Note: the PDK is modified. The flow below ran on IHP SG13G2 with a modified .lib file, in which the cells' delays, pin capacitances and power were randomly rescaled. The results are therefore not those of the original IHP SG13G2. The other PDK files (.lef, .gds, wire RC) are unchanged.

$ cat src/rtl/tone_arbiter.sv
// tone_arbiter: fixed-priority speaker arbiter for N_REQ tone requesters.
// Square-wave tone per grant, minimum hold, post-release gap, PDM quieting.
module tone_arbiter #(
    parameter int unsigned N_REQ      = 4,
    parameter int unsigned DIV_W      = 17,
    parameter int unsigned MIN_HOLD   = 10000000,
    parameter int unsigned GAP_CYCLES = 1000000
) (
    input  logic                   CLK100MHZ,
    input  logic                   ck_rstn,
    input  logic                   enable,
    input  logic                   quiet,
    input  logic [N_REQ-1:0]       req,
    input  logic [N_REQ*DIV_W-1:0] div_flat,
    output logic [N_REQ-1:0]       grant,
    output logic                   busy,
    output logic                   speaker,
    output logic                   pdm_out
);

    localparam int unsigned IW = (N_REQ > 1) ? $clog2(N_REQ) : 1;
    localparam int unsigned HW = $clog2(MIN_HOLD + 2);
    localparam int unsigned GW = $clog2(GAP_CYCLES + 2);
    localparam int unsigned GAP_LAST = (GAP_CYCLES == 0) ? 0 : GAP_CYCLES - 1;

    localparam logic [1:0] S_IDLE = 2'd0;
    localparam logic [1:0] S_PLAY = 2'd1;
    localparam logic [1:0] S_GAP  = 2'd2;

    logic [1:0]       state_q, state_d;
    logic [N_REQ-1:0] grant_q, grant_d;
    logic [DIV_W-1:0] tone_q, tone_d;
    logic [HW-1:0]    hold_q, hold_d;
    logic [GW-1:0]    gap_q, gap_d;
    logic             spk_q, spk_d;
    logic [6:0]       atten_q;

    logic [IW-1:0]    hi_idx;
    logic [IW-1:0]    g_idx;
    logic             req_any;
    logic [DIV_W-1:0] hi_div;
    logic [DIV_W-1:0] g_div;
    logic             hold_ok;
    logic             gap_last;
    logic             preempt;
    logic             release_ok;

    // Highest pending request and index of the current owner
    always_comb begin
        hi_idx  = '0;
        g_idx   = '0;
        req_any = 1'b0;
        for (int i = 0; i < N_REQ; i++) begin
            if (req[i]) begin
                hi_idx  = IW'(i);
                req_any = 1'b1;
            end
            if (grant_q[i]) begin
                g_idx = IW'(i);
            end
        end
    end

    assign hi_div     = div_flat[32'(hi_idx) * DIV_W +: DIV_W];
    assign g_div      = div_flat[32'(g_idx) * DIV_W +: DIV_W];
    assign hold_ok    = (hold_q == HW'(MIN_HOLD));
    assign gap_last   = (gap_q == GW'(GAP_LAST));
    assign preempt    = hold_ok && req_any && (hi_idx > g_idx);
    assign release_ok = hold_ok && !req[g_idx];

    // Next-state: arbitration, tone generation, hold and gap timing
    always_comb begin
        state_d = state_q;
        grant_d = grant_q;
        tone_d  = tone_q;
        hold_d  = hold_q;
        gap_d   = gap_q;
        spk_d   = spk_q;
        if (!enable) begin
            state_d = S_IDLE;
            grant_d = '0;
            tone_d  = '0;
            hold_d  = '0;
            gap_d   = '0;
            spk_d   = 1'b0;
        end else begin
            case (state_q)
                S_IDLE: begin
                    if (req_any) begin
                        state_d         = S_PLAY;
                        grant_d         = '0;
                        grant_d[hi_idx] = 1'b1;
                        tone_d          = hi_div;
                        hold_d          = '0;
                        spk_d           = 1'b0;
                    end
                end
                S_PLAY: begin
                    if (preempt) begin
                        grant_d         = '0;
                        grant_d[hi_idx] = 1'b1;
                        tone_d          = hi_div;
                        hold_d          = '0;
                        spk_d           = 1'b0;
                    end else if (release_ok) begin
                        state_d = S_GAP;
                        grant_d = '0;
                        tone_d  = '0;
                        hold_d  = '0;
                        gap_d   = '0;
                        spk_d   = 1'b0;
                    end else begin
                        if (!hold_ok) begin
                            hold_d = hold_q + HW'(1);
                        end
                        if (tone_q == '0) begin
                            spk_d  = ~spk_q;
                            tone_d = g_div;
                        end else begin
                            tone_d = tone_q - DIV_W'(1);
                        end
                    end
                end
                S_GAP: begin
                    if (gap_last) begin
                        state_d = S_IDLE;
                        gap_d   = '0;
                    end else begin
                        gap_d = gap_q + GW'(1);
                    end
                end
                default: begin
                    state_d = S_IDLE;
                    grant_d = '0;
                    tone_d  = '0;
                    hold_d  = '0;
                    gap_d   = '0;
                    spk_d   = 1'b0;
                end
            endcase
        end
    end

    // State registers; attenuation counter free-runs in every state
    always_ff @(posedge CLK100MHZ or negedge ck_rstn) begin
        if (!ck_rstn) begin
            state_q <= S_IDLE;
            grant_q <= '0;
            tone_q  <= '0;
            hold_q  <= '0;
            gap_q   <= '0;
            spk_q   <= 1'b0;
            atten_q <= '0;
        end else begin
            state_q <= state_d;
            grant_q <= grant_d;
            tone_q  <= tone_d;
            hold_q  <= hold_d;
            gap_q   <= gap_d;
            spk_q   <= spk_d;
            atten_q <= atten_q + 7'd1;
        end
    end

    assign grant   = grant_q;
    assign busy    = (state_q != S_IDLE);
    assign speaker = spk_q;
    assign pdm_out = spk_q & (~quiet | (atten_q == 7'd0));

endmodule
$ cat config.mk
export PLATFORM = ihp-sg13g2
export DESIGN_NAME = tone_arbiter
export DESIGN_NICKNAME = d
export VERILOG_FILES = /design/src/rtl/tone_arbiter.sv
export SDC_FILE = /design/constraint.sdc
export NUM_CORES = 1
export LEC_CHECK = 0
export ABC_AREA = 1
export BUFFER_PORTS_ARGS = -buffer_cell sg13g2_buf_1
export CAP_MARGIN = 15
export CORE_MARGIN = 20
export CORE_UTILIZATION = 45
export CTS_CLUSTER_DIAMETER = 200
export DETAILED_ROUTE_END_ITERATION = 12
export GPL_TIMING_DRIVEN = 0
export LIB_FILES = /design/modified/sg13g2_stdcell_typ_1p20V_25C.lib
export PLACE_DENSITY = 0.72
export REMOVE_ABC_BUFFERS = 1
export SETUP_SLACK_MARGIN = 0.05
export SLEW_MARGIN = 20
export SYNTH_ARGS = -nofsm -noshare
export SYNTH_HDL_FRONTEND = slang
export SYNTH_SLANG_ARGS = --single-unit
$ cat constraint.sdc
create_clock -name CLK100MHZ -period 2.6 [get_ports CLK100MHZ]
set_clock_uncertainty 0.1 [all_clocks]
set_input_delay 0.78 -clock CLK100MHZ [delete_from_list [all_inputs] [get_ports CLK100MHZ]]
set_output_delay 0.78 -clock CLK100MHZ [all_outputs]
set_load 0.05 [all_outputs]
$ cat ihp-sg13g2_excerpts/config.mk
# From ihp-sg13g2/config.mk (excerpt)
# A value set with ?= is a default, which the design's own settings replace.
export DONT_USE_CELLS += \
sg13g2_lgcp_1 \
sg13g2_sighold \
sg13g2_slgcp_1 \
sg13g2_dfrbp_2
export IO_PLACER_V ?= Metal2
export IO_PLACER_H ?= Metal3
export MIN_ROUTING_LAYER    ?= Metal2
export MAX_ROUTING_LAYER    ?= Metal5
$ cat ihp-sg13g2_excerpts/tech.lef
# From ihp-sg13g2/lef/sg13g2_tech.lef (excerpt)
LAYER Metal2
  TYPE ROUTING ;
  DIRECTION VERTICAL ;
  PITCH 0.48 ;
  WIDTH 0.20 ;
END Metal2
LAYER Metal3
  TYPE ROUTING ;
  DIRECTION HORIZONTAL ;
  PITCH 0.42 ;
  WIDTH 0.20 ;
END Metal3
LAYER Metal4
  TYPE ROUTING ;
  DIRECTION VERTICAL ;
  PITCH 0.48 ;
  WIDTH 0.20 ;
END Metal4
LAYER Metal5
  TYPE ROUTING ;
  DIRECTION HORIZONTAL ;
  PITCH 0.42 ;
  WIDTH 0.20 ;
END Metal5
# From ihp-sg13g2/lef/sg13g2_stdcell.lef (excerpt)
SITE CoreSite
  CLASS CORE ;
  SIZE 0.48 BY 3.78 ;
END CoreSite
$ cat ihp-sg13g2_excerpts/setRC.tcl
# From ihp-sg13g2/setRC.tcl (excerpt)
# Resistance in kohm and capacitance in pF, per um of wire. Final timing uses extracted values instead.
set_layer_rc -layer Metal2 -resistance 2.53519E-03 -capacitance 1.69121E-04
set_layer_rc -layer Metal3 -resistance 1.54329E-03 -capacitance 1.82832E-04
set_layer_rc -layer Metal4 -resistance 6.31424E-04 -capacitance 1.66454E-04
set_layer_rc -layer Metal5 -resistance 6.84051E-04 -capacitance 8.57431E-05
set_wire_rc -signal -resistance 2.07259E-03 -capacitance 1.73072E-04
set_wire_rc -clock -resistance 2.48603E-03 -capacitance 1.44812E-04
$ cat ihp-sg13g2_excerpts/modified/cells.lib
/* Modified .lib (not the original IHP SG13G2 values) */
/* Excerpt of the modified library that the flow read. Cells: for some kinds of gate, the type with
   the most total area after synthesis of run 1. It also covers part of the worst setup path after
   synthesis of run 1. Some of that path's arcs have their delay table, with only the index points
   near the path's slews and loads. Further tables are examples, with their first few index points
   only. Everything else is left out. */
/* /design/modified/sg13g2_stdcell_typ_1p20V_25C.lib (modified) */
library (sg13g2_stdcell_typ_1p20V_25C) {
  delay_model : table_lookup;
  capacitive_load_unit (1,pf);
  leakage_power_unit : "1pW";
  time_unit : "1ns";
  voltage_unit : "1V";
  input_threshold_pct_fall : 50;
  input_threshold_pct_rise : 50;
  nom_voltage : 1.2;
  output_threshold_pct_fall : 50;
  output_threshold_pct_rise : 50;
  slew_lower_threshold_pct_fall : 20;
  slew_lower_threshold_pct_rise : 20;
  slew_upper_threshold_pct_fall : 80;
  slew_upper_threshold_pct_rise : 80;
  power_lut_template (POWER_7x7ds1) {
    variable_1 : input_transition_time;
    variable_2 : total_output_net_capacitance;
  }
  lu_table_template (TIMING_DELAY_7x7ds1) {
    variable_1 : input_net_transition;
    variable_2 : total_output_net_capacitance;
  }
  power_lut_template (passive_POWER_7x1ds1) {
    variable_1 : input_transition_time;
  }
  cell (sg13g2_a21oi_1) {
    area : 9.072;
    cell_leakage_power : 48.0803;
    pin (Y) {
      direction : "output";
      function : "!((A1*A2)+B1)";
      max_capacitance : 0.3;
      timing () {
        related_pin : "A1";
        timing_sense : negative_unate;
        timing_type : combinational;
        cell_rise (TIMING_DELAY_7x7ds1) {
          index_1 ("0.0186, 0.0966");
          index_2 ("0.001, 0.0234");
          values ( \
            "0.0426883, 0.16262", \
            "0.0661095, 0.192157" \
          );
        }
      }
    }
    pin (A1) {
      direction : "input";
      capacitance : 0.0030742;
    }
    pin (A2) {
      direction : "input";
      capacitance : 0.00311048;
    }
    pin (B1) {
      direction : "input";
      capacitance : 0.00293586;
    }
  }
  cell (sg13g2_and3_1) {
    area : 12.7008;
    cell_leakage_power : 64.5313;
    pin (X) {
      direction : "output";
      function : "(A*B*C)";
      max_capacitance : 0.3;
      timing () {
        related_pin : "A";
        timing_sense : positive_unate;
        timing_type : combinational;
        cell_rise (TIMING_DELAY_7x7ds1) {
          index_1 ("0.0186, 0.0966, 0.174");
          index_2 ("0.001, 0.0234, 0.039");
          values ( \
            "0.147437, 0.271433, 0.343532", \
            "0.199588, 0.324422, 0.396993", \
            "0.237552, 0.364903, 0.437511" \
          );
        }
      }
    }
    pin (A) {
      direction : "input";
      capacitance : 0.00316965;
    }
    pin (B) {
      direction : "input";
      capacitance : 0.00314301;
    }
    pin (C) {
      direction : "input";
      capacitance : 0.0031531;
    }
  }
  cell (sg13g2_buf_1) {
    area : 7.2576;
    cell_leakage_power : 81.6346;
    pin (X) {
      direction : "output";
      function : "A";
      max_capacitance : 0.3;
      timing () {
        related_pin : "A";
        timing_sense : positive_unate;
        timing_type : combinational;
        cell_rise (TIMING_DELAY_7x7ds1) {
          index_1 ("0.0186, 0.0966");
          index_2 ("0.001, 0.0234, 0.039");
          values ( \
            "0.0740543, 0.171819, 0.236748", \
            "0.123632, 0.22235, 0.287384" \
          );
        }
      }
    }
    pin (A) {
      direction : "input";
      capacitance : 0.00248973;
    }
  }
  cell (sg13g2_dfrbpq_1) {
    area : 48.9888;
    cell_leakage_power : 352.256;
    pin (Q) {
      direction : "output";
      function : "IQ";
      max_capacitance : 0.3;
      timing () {
        related_pin : "CLK";
        timing_sense : non_unate;
        timing_type : rising_edge;
        cell_rise (TIMING_DELAY_7x7ds1) {
          index_1 ("0.0186, 0.0966");
          index_2 ("0.001, 0.0234, 0.039");
          values ( \
            "0.17038, 0.241496, 0.28871", \
            "0.211332, 0.283075, 0.330416" \
          );
        }
      }
    }
    pin (CLK) {
      direction : "input";
      capacitance : 0.00398834;
      internal_power () {
        rise_power (passive_POWER_7x1ds1) {
          index_1 ("0.0186, 0.0966");
          values ( \
            "0.0125934, 0.012153" \
          );
        }
      }
    }
    pin (D) {
      direction : "input";
      capacitance : 0.00204425;
    }
    pin (RESET_B) {
      direction : "input";
      capacitance : 0.00732479;
    }
    ff (IQ,IQN) {
      clear : "RESET_B'";
      clocked_on : "CLK";
      next_state : "D";
    }
  }
  cell (sg13g2_inv_1) {
    area : 5.4432;
    cell_leakage_power : 50.4026;
    pin (Y) {
      direction : "output";
      function : "!(A)";
      max_capacitance : 0.3;
      timing () {
        related_pin : "A";
        timing_sense : negative_unate;
        timing_type : combinational;
        cell_rise (TIMING_DELAY_7x7ds1) {
          index_1 ("0.0186, 0.0966, 0.174");
          index_2 ("0.001, 0.0234, 0.039");
          values ( \
            "0.0195365, 0.0806521, 0.12173", \
            "0.0378417, 0.12101, 0.163725", \
            "0.0469863, 0.152978, 0.200675" \
          );
        }
      }
      internal_power () {
        related_pin : "A";
        rise_power (POWER_7x7ds1) {
          index_1 ("0.0186, 0.0966");
          index_2 ("0.001, 0.0234");
          values ( \
            "0.00206498, 0.00265544", \
            "0.00206437, 0.00232676" \
          );
        }
      }
    }
    pin (A) {
      direction : "input";
      capacitance : 0.00338359;
    }
  }
  cell (sg13g2_nand2_1) {
    area : 7.2576;
    cell_leakage_power : 34.9356;
    pin (Y) {
      direction : "output";
      function : "!(A*B)";
      max_capacitance : 0.3;
      internal_power () {
        related_pin : "B";
        rise_power (POWER_7x7ds1) {
          index_1 ("0.0186, 0.0966, 0.174");
          index_2 ("0.001, 0.0234, 0.039");
          values ( \
            "0.00163043, 0.00175375, 0.00173312", \
            "0.00150292, 0.00163996, 0.00164431", \
            "0.00160016, 0.00158842, 0.00161944" \
          );
        }
      }
    }
    pin (A) {
      direction : "input";
      capacitance : 0.00349198;
    }
    pin (B) {
      direction : "input";
      capacitance : 0.00360353;
    }
  }
  cell (sg13g2_nand4_1) {
    area : 10.8864;
    pin (Y) {
      direction : "output";
      function : "!(A*B*C*D)";
      max_capacitance : 0.3;
      timing () {
        related_pin : "A";
        timing_sense : negative_unate;
        timing_type : combinational;
        cell_fall (TIMING_DELAY_7x7ds1) {
          index_1 ("0.0186, 0.0966, 0.174, 0.3294");
          index_2 ("0.001, 0.0234, 0.039");
          values ( \
            "0.0531422, 0.219675, 0.333605", \
            "0.0774539, 0.250636, 0.364992", \
            "0.0945838, 0.281553, 0.396629", \
            "0.1191, 0.337426, 0.458228" \
          );
        }
      }
    }
    pin (A) {
      direction : "input";
      capacitance : 0.00347395;
    }
    pin (B) {
      direction : "input";
      capacitance : 0.00364251;
    }
    pin (C) {
      direction : "input";
      capacitance : 0.00366517;
    }
    pin (D) {
      direction : "input";
      capacitance : 0.0036292;
    }
  }
  cell (sg13g2_nor2_1) {
    area : 7.2576;
    cell_leakage_power : 55.5587;
    pin (Y) {
      direction : "output";
      function : "!(A+B)";
      max_capacitance : 0.3;
    }
    pin (A) {
      direction : "input";
      capacitance : 0.00407451;
    }
    pin (B) {
      direction : "input";
      capacitance : 0.00391154;
    }
  }
  cell (sg13g2_nor2_2) {
    area : 10.8864;
    pin (Y) {
      direction : "output";
      function : "!(A+B)";
      max_capacitance : 0.3;
      timing () {
        related_pin : "B";
        timing_sense : negative_unate;
        timing_type : combinational;
        cell_rise (TIMING_DELAY_7x7ds1) {
          index_1 ("0.0186, 0.0966");
          index_2 ("0.0234, 0.039");
          values ( \
            "0.120174, 0.17542", \
            "0.161223, 0.217709" \
          );
        }
      }
    }
    pin (A) {
      direction : "input";
      capacitance : 0.00777645;
    }
    pin (B) {
      direction : "input";
      capacitance : 0.00750979;
    }
  }
  cell (sg13g2_o21ai_1) {
    area : 9.072;
    cell_leakage_power : 101.312;
    pin (Y) {
      direction : "output";
      function : "!((A1+A2)*B1)";
      max_capacitance : 0.3;
      timing () {
        related_pin : "A2";
        timing_sense : negative_unate;
        timing_type : combinational;
        cell_fall (TIMING_DELAY_7x7ds1) {
          index_1 ("0.0186, 0.0966, 0.174");
          index_2 ("0.001, 0.0234");
          values ( \
            "0.0349969, 0.118969", \
            "0.0556834, 0.150179", \
            "0.0669915, 0.17591" \
          );
        }
      }
    }
    pin (A1) {
      direction : "input";
      capacitance : 0.0032704;
    }
    pin (A2) {
      direction : "input";
      capacitance : 0.00324038;
    }
    pin (B1) {
      direction : "input";
      capacitance : 0.00311334;
    }
  }
  cell (sg13g2_or4_1) {
    area : 14.5152;
    cell_leakage_power : 45.9203;
    pin (X) {
      direction : "output";
      function : "(A+B+C+D)";
      max_capacitance : 0.3;
      timing () {
        related_pin : "A";
        timing_sense : positive_unate;
        timing_type : combinational;
        cell_rise (TIMING_DELAY_7x7ds1) {
          index_1 ("0.0186, 0.0966");
          index_2 ("0.001, 0.0234");
          values ( \
            "0.103351, 0.209902", \
            "0.169264, 0.275581" \
          );
        }
      }
    }
    pin (A) {
      direction : "input";
      capacitance : 0.00315718;
    }
    pin (B) {
      direction : "input";
      capacitance : 0.00304652;
    }
    pin (C) {
      direction : "input";
      capacitance : 0.00300656;
    }
    pin (D) {
      direction : "input";
      capacitance : 0.00290639;
    }
  }
  cell (sg13g2_xnor2_1) {
    area : 14.5152;
    cell_leakage_power : 83.7498;
    pin (Y) {
      direction : "output";
      function : "!(A^B)";
      max_capacitance : 0.3;
      timing () {
        related_pin : "A";
        timing_sense : non_unate;
        timing_type : combinational;
        cell_rise (TIMING_DELAY_7x7ds1) {
          index_1 ("0.0186, 0.0966, 0.174");
          index_2 ("0.001, 0.0234, 0.039");
          values ( \
            "0.0533082, 0.182687, 0.27082", \
            "0.080299, 0.214211, 0.302701", \
            "0.0970663, 0.24144, 0.330694" \
          );
        }
      }
    }
    pin (A) {
      direction : "input";
      capacitance : 0.00652128;
    }
    pin (B) {
      direction : "input";
      capacitance : 0.00590244;
    }
  }
}
The following results are with the modified .lib, not the original.
### After elaboration in Yosys (flattened, before gate mapping)

Cells that the tools add are included.

* register bits after elaboration: 75
* input bits: 76
* output and inout bits: 7
* word-level logic and storage cells: 99

* add/sub/neg operators: 4
* multiply operators: 2
* magnitude comparators: 4
* eq/ne operators: 13
* shifts and indexed selects: 2
* muxes and demuxes: 48
* bitwise logic cells: 4
* reduce and logical (&&, ||, !) cells: 15

Operators by type and width (number)
* $shiftx 68x8->17: 2
* $mux 24: 5
* $mux 17: 5
* $mux 20: 4
* $pmux 24 s3: 1
* $pmux 20 s3: 1
* $pmux 17 s3: 1
* $add 24x1->24 const B: 1
* $eq 24x24->1 const B: 1
* $add 20x1->20 const B: 1
* $eq 20x20->1 const B: 1
* $mux 2: 9
* $logic_not 17->1: 1
* $sub 17x1->17 const B: 1
* $mux 4: 4
* $mul 2x5->7 const B: 2
* $mux 1: 13
* $ne 3x3->1 const B: 4
* $pmux 4 s3: 1
* $reduce_and 3->1: 4
* $ne 5x5->1 const B: 2
* $add 7x1->7 const B: 1
* $logic_not 7->1: 1
* $lt 2x3->1 const B: 2
* other kinds (19): 24

### Depth between registers and ports, before layout

Gate-level depths: netlist of run 1.

* depth in word-level cells: 11
* gate-level depth with buffers: 17
* depth with buffers taken out: 17

### Worst setup path before layout of run 1

OpenSTA, ideal clock, no wires.

* kind: input to register
* start: input port req[3]
* end: register hold_q[18]
* setup time: 0.134 ns
* data arrival time: 2.134 ns
* data required time: 2.366 ns
* slack: 0.233 ns
* stages on the path: 15
* buffers on the path: 2
* cells stage by stage: inv_1 -> buf_1 -> nand2_1 -> nand3_1 -> nand2_1 -> inv_1 -> o21ai_1 -> inv_1 -> nor2_2 -> nor2_2 -> nor2_2 -> buf_4 -> nor2_2 -> nand4_1 -> a21oi_1

* longest elaborated chain between the ends: 8
* elaborated cells between the ends (all ways): 16
* those cells by class: 1 x order compare; 2 x eq/ne; 8 x mux; 5 x reduce/logical

RTL lines
* from (decl): RTL line 13 `input logic [N_REQ-1:0] req,`
* $bmux 1 s2: RTL line 69 `assign release_ok = hold_ok && !req[g_idx];`
* $mux 1 (implied by the code): RTL line 69
* $logic_not 1->1: RTL line 69
* $logic_and 1x1->1: RTL line 69
* $mux 24: RTL line 105 `end else if (release_ok) begin`
* $mux 24: RTL line 99 `if (preempt) begin`
* $pmux 24 s3: RTL line 87 `case (state_q)`
* $mux 24: RTL line 79 `if (!enable) begin`
* to (signal assigned): RTL line 158 `hold_q <= hold_d;`
* to (decl): RTL line 33 `logic [HW-1:0] hold_q, hold_d;`

Several ways; a longest one is shown, not always the timed one. The select of a mux whose other input is x is not followed.
A chain may end at the register's enable or synchronous reset.

### Worst setup path after layout of run 1

* start: input port req[1]
* end: register hold_q[3]

* longest elaborated chain between the ends: 8
* elaborated cells between the ends (all ways): 20
* those cells by class: 1 x order compare; 2 x eq/ne; 12 x mux; 5 x reduce/logical

RTL lines
* $mux 1 or $bmux 1 s2 (tied branches): RTL line 54, 69
* $mux 2 (tied with other cells) (2 in series): RTL line 54 `if (req[i]) begin`
* $gt 2x2->1 (tied with other cells): RTL line 68 `assign preempt = hold_ok && req_any && (hi_idx > g_idx);`
* $logic_and 1x1->1 or $mux 24 (tied branches): RTL line 68, 105
* $mux 24: RTL line 99
* $pmux 24 s3: RTL line 87
* $mux 24: RTL line 79

Several ways; a longest one is shown, not always the timed one. The select of a mux whose other input is x is not followed.

### The excerpt's cells in the synthesized netlist of run 1

Cells by type
* dfrbpq_1: number 75, total area 3674.2 sq um
* inv_1: number 165, total area 898.1 sq um
* nand2_1: number 110, total area 798.3 sq um
* o21ai_1: number 84, total area 762.0 sq um
* a21oi_1: number 62, total area 562.5 sq um
* nor2_1: number 65, total area 471.7 sq um
* nand4_1: number 22, total area 239.5 sq um
* buf_1: number 22, total area 159.7 sq um
* xnor2_1: number 8, total area 116.1 sq um
* nor2_2: number 10, total area 108.9 sq um
* and3_1: number 3, total area 38.1 sq um
* or4_1: number 1, total area 14.5 sq um
* other types (18): number 174, total area 1922.1 sq um
* total: number 801, total area 9765.7 sq um

### Cell delays on the worst setup path before layout of run 1

OpenSTA, ideal clock, no wires.

* kind: input to register
* input arrival: 0.7800 ns

Arcs
* inv_1: timing arc A -> Y, edges fall -> rise, input transition 0.0000 ns, output load 0.0063 pF, cell delay 0.0283 ns, arrival at the output 0.8083 ns
* buf_1: timing arc A -> X, edges rise -> rise, input transition 0.0283 ns, output load 0.0319 pF, cell delay 0.2134 ns, arrival at the output 1.0217 ns
* nand2_1: timing arc B -> Y, edges rise -> fall, input transition 0.2054 ns, output load 0.0034 pF, cell delay 0.0853 ns, arrival at the output 1.1070 ns
* nand3_1: timing arc A -> Y, edges fall -> rise, input transition 0.0508 ns, output load 0.0035 pF, cell delay 0.0405 ns, arrival at the output 1.1475 ns
* nand2_1: timing arc A -> Y, edges rise -> fall, input transition 0.0383 ns, output load 0.0033 pF, cell delay 0.0429 ns, arrival at the output 1.1904 ns
* inv_1: timing arc A -> Y, edges fall -> rise, input transition 0.0327 ns, output load 0.0072 pF, cell delay 0.0408 ns, arrival at the output 1.2312 ns
* o21ai_1: timing arc A2 -> Y, edges rise -> fall, input transition 0.0377 ns, output load 0.0033 pF, cell delay 0.0490 ns, arrival at the output 1.2803 ns
* inv_1: timing arc A -> Y, edges fall -> rise, input transition 0.0426 ns, output load 0.0117 pF, cell delay 0.0576 ns, arrival at the output 1.3379 ns
* nor2_2: timing arc B -> Y, edges rise -> fall, input transition 0.0560 ns, output load 0.0131 pF, cell delay 0.0595 ns, arrival at the output 1.3974 ns
* nor2_2: timing arc B -> Y, edges fall -> rise, input transition 0.0553 ns, output load 0.0284 pF, cell delay 0.1574 ns, arrival at the output 1.5548 ns
* nor2_2: timing arc B -> Y, edges rise -> fall, input transition 0.1645 ns, output load 0.0178 pF, cell delay 0.1138 ns, arrival at the output 1.6686 ns
* buf_4: timing arc A -> X, edges fall -> fall, input transition 0.0777 ns, output load 0.0376 pF, cell delay 0.1736 ns, arrival at the output 1.8422 ns
* nor2_2: timing arc A -> Y, edges fall -> rise, input transition 0.0664 ns, output load 0.0171 pF, cell delay 0.1268 ns, arrival at the output 1.9690 ns
* nand4_1: timing arc A -> Y, edges rise -> fall, input transition 0.1130 ns, output load 0.0031 pF, cell delay 0.0976 ns, arrival at the output 2.0666 ns
* a21oi_1: timing arc A1 -> Y, edges fall -> rise, input transition 0.0802 ns, output load 0.0020 pF, cell delay 0.0669 ns, arrival at the output 2.1336 ns

* data arrival time: 2.1336 ns
* data required time: 2.3664 ns
* slack: 0.2329 ns

The following results are with the modified .lib, not the original.
==> flow_summary.toml, run 1 <==
[status]
status = "complete, but fails checks"
violations = "fanout limit"

[grt]
grt_max_degree = 17
overflow = 0
track_usage_pct = 9.51
antenna_found_initial = 0
grt_first_pass_wirelength_mm = 38.6
grt_pass1_vias = 5789

[power]
p_leak_nw = 450
internal_power_w = 0.00357
clkPwrFrac_pct = 29.4
switching_share_pct = 29.4
p_sw_w = 0.00149
powerDensity_mw_per_mm2 = 419
p_comb_share_pct = 29.2
vdd_ir_drop_max_uv = 5610
pwr-share-seq_pct = 41.4

[critical_path]
required_ps = 2860
crit_type = "in -> reg"
path_max_fanout = 8
crit_arrival_ps = 2820
worstSetupStartpointType = "input port"
crit_path_end_kind = "flip-flop"

[cts]
cts_buffer_depth = 2
cts.clk_slew.worst_paths_ps = 50
cts_tree = "done"
clk_latency_ps = 490
cts_inserted_buffers = 17
h-tree-depth = 4
cts_sinks = 75
hold_buffers = 0
root_buffer = "buf_8"

[logic_synthesis]
ys_ff_latch = 75
ys.flop_type = "dfrbpq_1"
synth_mux_area_share_pct = 0
synthCells = 801
synth_warnings = 1
syn_area_mm2 = 0.00977
synth_compound_area_share_pct = 22.5
yosysUniqueCellTypes = 30
ys_top_cells_by_area = "dfrbpq_1, inv_1, nand2_1, o21ai_1, a21oi_1"
synth_area_leader_cell = "dfrbpq_1"
synth_top_area_share_pct = 37.6
synthSimpleGateAreaFrac_pct = 25.7
synthXorXnorAreaFrac_pct = 1.34
synth_common_cells = "inv_1, nand2_1, o21ai_1"
synth_comb_area_leader = "simple AND/OR/NAND/NOR gates"
avgSynthCellArea_um2 = 12.2
ys_seq_area_share_pct = 37.6
synth.most_common_cell = "inv_1"

[detailed_routing]
drt_wl_total_mm = 25.1
wl_per_cell_um = 25.9
ant_nets = 0
vias = 5956
route.detailed.drc = 0
drt-pass1-iter-count = 4
drt_iter0_drc = 436
vias_per_cell = 6.16

[finish]
syn_to_final_growth_pct = 23.7
nets = 1040
drive_gt1_share_pct = 9.93
diodes = 0
post-route-util_pct = 57.3

[floorplanning]
initial_core_util_pct = 46.3
core_mm2 = 0.0211
io_pins = 83
tap-cell-count = 0
die-area_mm2 = 0.0351
die_w_um = 187
rows = 38
die_h_um = 187

[placed_design]
globalplace.congestion = 0.530
hpwlAfterDp_mm = 18.7
port_buffers = 82

[timing]
max_slew_margin_pct = 80.1
timing.final.crit_share_pct = 98.3
worst_slew_pin_slew_ps = 498
timing.fmax_mhz = 391
maxSlewViolCount = 0
holdWs_ps = 197
drv_fanout = 1
fin_crit_ps = 2560
finalSetupViolCount = 0
hold_viol_final = 0

[flow_run]
maxCapViolations = 0

[min_path]
hold_path.class = "reg -> reg"
-- flip-flops by register name (all words and copies together) (netlist names) --
name     cells
hold_q      24
gap_q       20
tone_q      17
atten_q      7
grant        4
state_q      2
speaker      1
-- logic make-up (layout without fill, tap and decap cells) --
family | Yosys count | after routing
and+or+nand+nor | 300 | 300
AOI/OAI and AO/OA | 215 | 215
buffers and inverters | 202 | 368
DFF | 75 | 75
xor gates and xnor gates | 9 | 9
-- worst max-delay path, cell delays in order --
cell and delay [ps]:
buf_2 130, inv_2 90, buf_8 170, buf_2 180
nand2_1 50, nand3_1 80, nand2_1 80, inv_2 50
o21ai_1 130, inv_2 60, nor2_2 100, buf_8 160
nor2_2 60, nor2_2 100, buf_8 160, inv_2 50
buf_8 120, nand2_1 50, and3_1 200
-- layout make-up --
type,instances,area [um^2]
fillers,1189,9020
inverters,172,989
repair buffers,174,1730
multi-input cells,524,4860
flip-flops and latches,75,3680
clock buffers,22,822
-- worst paths after layout --
path	start	endpoint	slack, ps	depth (start not counted)
max	req[1]	hold_q[3]	40	19
min	atten_q[0]	atten_q[0]	200	1
max reg2reg	grant[3]	hold_q[10]	100	16
min reg2reg	atten_q[0]	atten_q[0]	200	1
max in group asynchronous	ck_rstn	gap_q[12]	320	5
min in group asynchronous	ck_rstn	hold_q[4]	930	3
-- per-stage QoR --
stage	area [um^2]	setup WS [ps]	setup TNS (ps)	std cells	power (W)
after floorplan	9460	-394	-7510	771	0.00285
after global placement	10100	-2200	-236000	853	0.00319
after detailed placement	10500	-2280	-111030	919	0.00329
after CTS	11800	51.7	0	953	0.00494
after global routing	12100	-20.5	-48.8	967	0.00525
final	12100	42.9	0	967	0.00506
-- what timing repair did --
action | 4_1_cts | 5_1_grt
setup endpoints to repair | 69 | 45
pin swaps | 5 | 7
resized for setup | 75 | 25
setup buffers | 19 | 16
-- layout by cell type (no fill, tap or decap) --
cell / n
inv_8: 1
nand3_1: 31
nand2_2: 3
or4_1: 1
a21o_1: 7
nand3b_1: 6
dfrbpq_1: 74
inv_2: 10
nor3_2: 1
nor2b_2: 1
a22oi_1: 31
inv_4: 4
buf_16: 18
inv_1: 157
xor2_1: 1
o21ai_1: 84
nand2b_1: 30
nor2_2: 10
buf_8: 24
buf_2: 7
nor4_1: 2
nor2_1: 65
a221oi_1: 22
buf_4: 6
and3_1: 3
xnor2_1: 8
nor2b_1: 6
nand2_1: 108
dfrbpq_2: 1
buf_1: 141
nand4_1: 22
a21oi_1: 61
nor3_1: 11
a21oi_2: 10
-- power by group through the flow --
| stage | clock network (W) | logic (W) | registers [W] |
|---|---|---|---|
| after floorplan | 0 | 0.000728 | 0.00213 |
| after global placement | 0 | 0.00104 | 0.00215 |
| final | 0.00149 | 0.00148 | 0.00209 |
| after global routing | 0.00156 | 0.00159 | 0.00210 |
| after CTS | 0.00150 | 0.00134 | 0.00209 |
| after detailed placement | 0 | 0.00117 | 0.00212 |
-- metal layers --
layer	global-route usage, %	wire length [um]	vias up
Metal5	0	24	-
Metal4	0.479	1640	2
Metal3	15.4	11200	247
Metal2	23.1	12200	2685
Metal1	-	-	3022
No activity file was read; power rests on OpenSTA's default activity.
==> run 2, diff against run 1 <==
- SETUP_SLACK_MARGIN: 0.05 -> 0.15
The following results are with the modified .lib, not the original.
==> run 2 against run 1 <==
The flow still finishes with violations (fanout limit). Sequential power barely moved. Final area rose by 2.8%. Final cell count rose by 1.8%. Register-to-register slack improved by 20 ps. Clock-buffer cell count did not move. Utilization rose by 1.6 points. Hold slack improved by 20 ps. Routed wire length rose by 1.7%. Critical path depth fell by 2. Setup slack improved by 70 ps. Clock power barely moved. Highest routed layer unchanged.
==> flow_summary.toml, run 2 (synthesis gave the netlist of run 1 again) <==
[status]
status = "complete, but fails checks"
violations = "fanout limit"

[placed_design]
placed_cells = 919
globalplace.congestion = 0.530
port_buffers = 82
hpwlAfterDp_mm = 18.7

[floorplanning]
io_pins = 83
tap-cell-count = 0
die_h_um = 187
core_mm2 = 0.0211
rows = 38
die_w_um = 187
initial_core_util_pct = 46.3
die-area_mm2 = 0.0351

[detailed_routing]
drt_iter0_drc = 401
route.detailed.drc = 0
drt-pass1-iter-count = 5
vias_per_cell = 6.17
wl_per_cell_um = 25.9
vias = 6070
drt_wl_total_mm = 25.5
ant_nets = 0

[cts]
cts.clk_slew.worst_paths_ps = 50
hold_buffers = 0
clk_latency_ps = 490
cts_sinks = 75
root_buffer = "buf_8"
cts_inserted_buffers = 17
cts_tree = "done"
cts_buffer_depth = 2
h-tree-depth = 4

[flow_run]
maxCapViolations = 0

[grt]
grt_pass1_vias = 5839
overflow = 0
track_usage_pct = 9.59
antenna_found_initial = 0
grt_first_pass_wirelength_mm = 38.9
grt_max_degree = 17

[finish]
layout.cells.most_common = "inv_1"
nets = 1057
regMostFlops = "hold_q"
final_cells = 984
reg_top3 = "hold_q (24), gap_q (20), tone_q (17)"
syn_to_final_growth_pct = 27.2
largest_reg_flops = 24
drive_gt1_share_pct = 11.9
diodes = 0
layout_common_cells = "inv_1, buf_1, nand2_1"

[critical_path]
cp_cell_sequence = "buf_2 > nor2_2 > buf_2 > buf_1 > o21ai_1 > inv_1 > a21oi_2 > o21ai_1 > inv_1 > nor2_2 > buf_8 > nor2_2 > nor2_2 > buf_8 > nor2_2 > inv_2 > and3_1"
cpLargestDelayFamily = "buffers and inverters"
crit_type = "in -> reg"
crit_slowest_cell = "and3_1"
critPathBufInv = 8
crit_arrival_ps = 2750
worst_path_most_repeated_cell = "nor2_2"
required_ps = 2860
crit_path_end_kind = "flip-flop"
path_max_fanout = 6
worstSetupStartpointType = "input port"
slowest_delay_ps = 220

[timing]
finalSetupViolCount = 0
hold_viol_final = 0
fin_crit_ps = 2490
timing.final.crit_share_pct = 95.7
rsz0062_at_grt = "yes"
drv_fanout = 1
worst_slew_pin_slew_ps = 479
timing.fmax_mhz = 402
max_slew_margin_pct = 80.9
tns_ps = 0
maxSlewViolCount = 0

[power]
p_leak_nw = 444
vdd_ir_drop_max_uv = 5100
powerDensity_mw_per_mm2 = 416

[min_path]
hold_path.class = "reg -> reg"
==> run 2: changes by cell type in the layout (fill, tap and decap cells not counted), moves of 2 or more <==
cell	before	now
buf_2	7	14
a21oi_2	10	12
buf_16	18	21
buf_1	141	146
buf_8	24	27
nand2_2	3	6
a21oi_1	61	59
nand2_1	108	105
==> run 2: final timing paths <==
kind / from / end / slack, ps / depth (start not counted)
worst max-delay path: req[3] / hold_q[3] / 110 / 17
worst min-delay path: atten_q[3] / atten_q[3] / 220 / 1
worst max register to register: grant[3] / hold_q[3] / 120 / 20
worst min register to register: atten_q[3] / atten_q[3] / 220 / 1
max in group asynchronous: ck_rstn / gap_q[12] / 290 / 5
min in group asynchronous: ck_rstn / hold_q[4] / 920 / 3
==> run 2: metrics by stage <==
stage | util, % | worst slack, ps | hold slack, ps | area (um^2) | total power (W)
after detailed placement | 49.9 | -2280 | 181 | 10500 | 0.00329
after global placement | 47.7 | -2200 | 182 | 10100 | 0.00319
after CTS | 56.9 | 124 | 198 | 12000 | 0.00500
after global routing | 58.9 | 16.8 | 243 | 12400 | 0.00537
after floorplan | - | -394 | 166 | 9460 | 0.00285
final | 58.9 | 113 | 217 | 12400 | 0.00517
==> run 2: where the power goes <==
part | switching, W | total (W) | internal, W
sequential | 0.0000852 | 0.00209 | 0.00201
combinational | 0.000965 | 0.00158 | 0.000618
clock | 0.000466 | 0.00149 | 0.00102
==> run 2: layer usage <==
| layer | routed length (um) | global-route usage [%] | vias up |
|---|---|---|---|
| Metal5 | 64 | 0 | - |
| Metal4 | 1820 | 0.643 | 12 |
| Metal3 | 11200 | 15.5 | 267 |
| Metal2 | 12400 | 23.2 | 2730 |
| Metal1 | - | - | 3061 |
==> run 2: timing repair <==
action | CTS | global route
hold endpoints to repair | 0 | 0
setup buffers | 28 | 21
pin swaps | 5 | 10
setup endpoints to repair | 70 | 52
resized for setup | 93 | 40
==> run 2: cell type report <==
class,instances,area [um^2]
fill,1155,8680
multi-input combinational,524,4890
sequential,75,3680
timing repair buffer,191,2030
inverter,172,1000
clock buffer,22,822
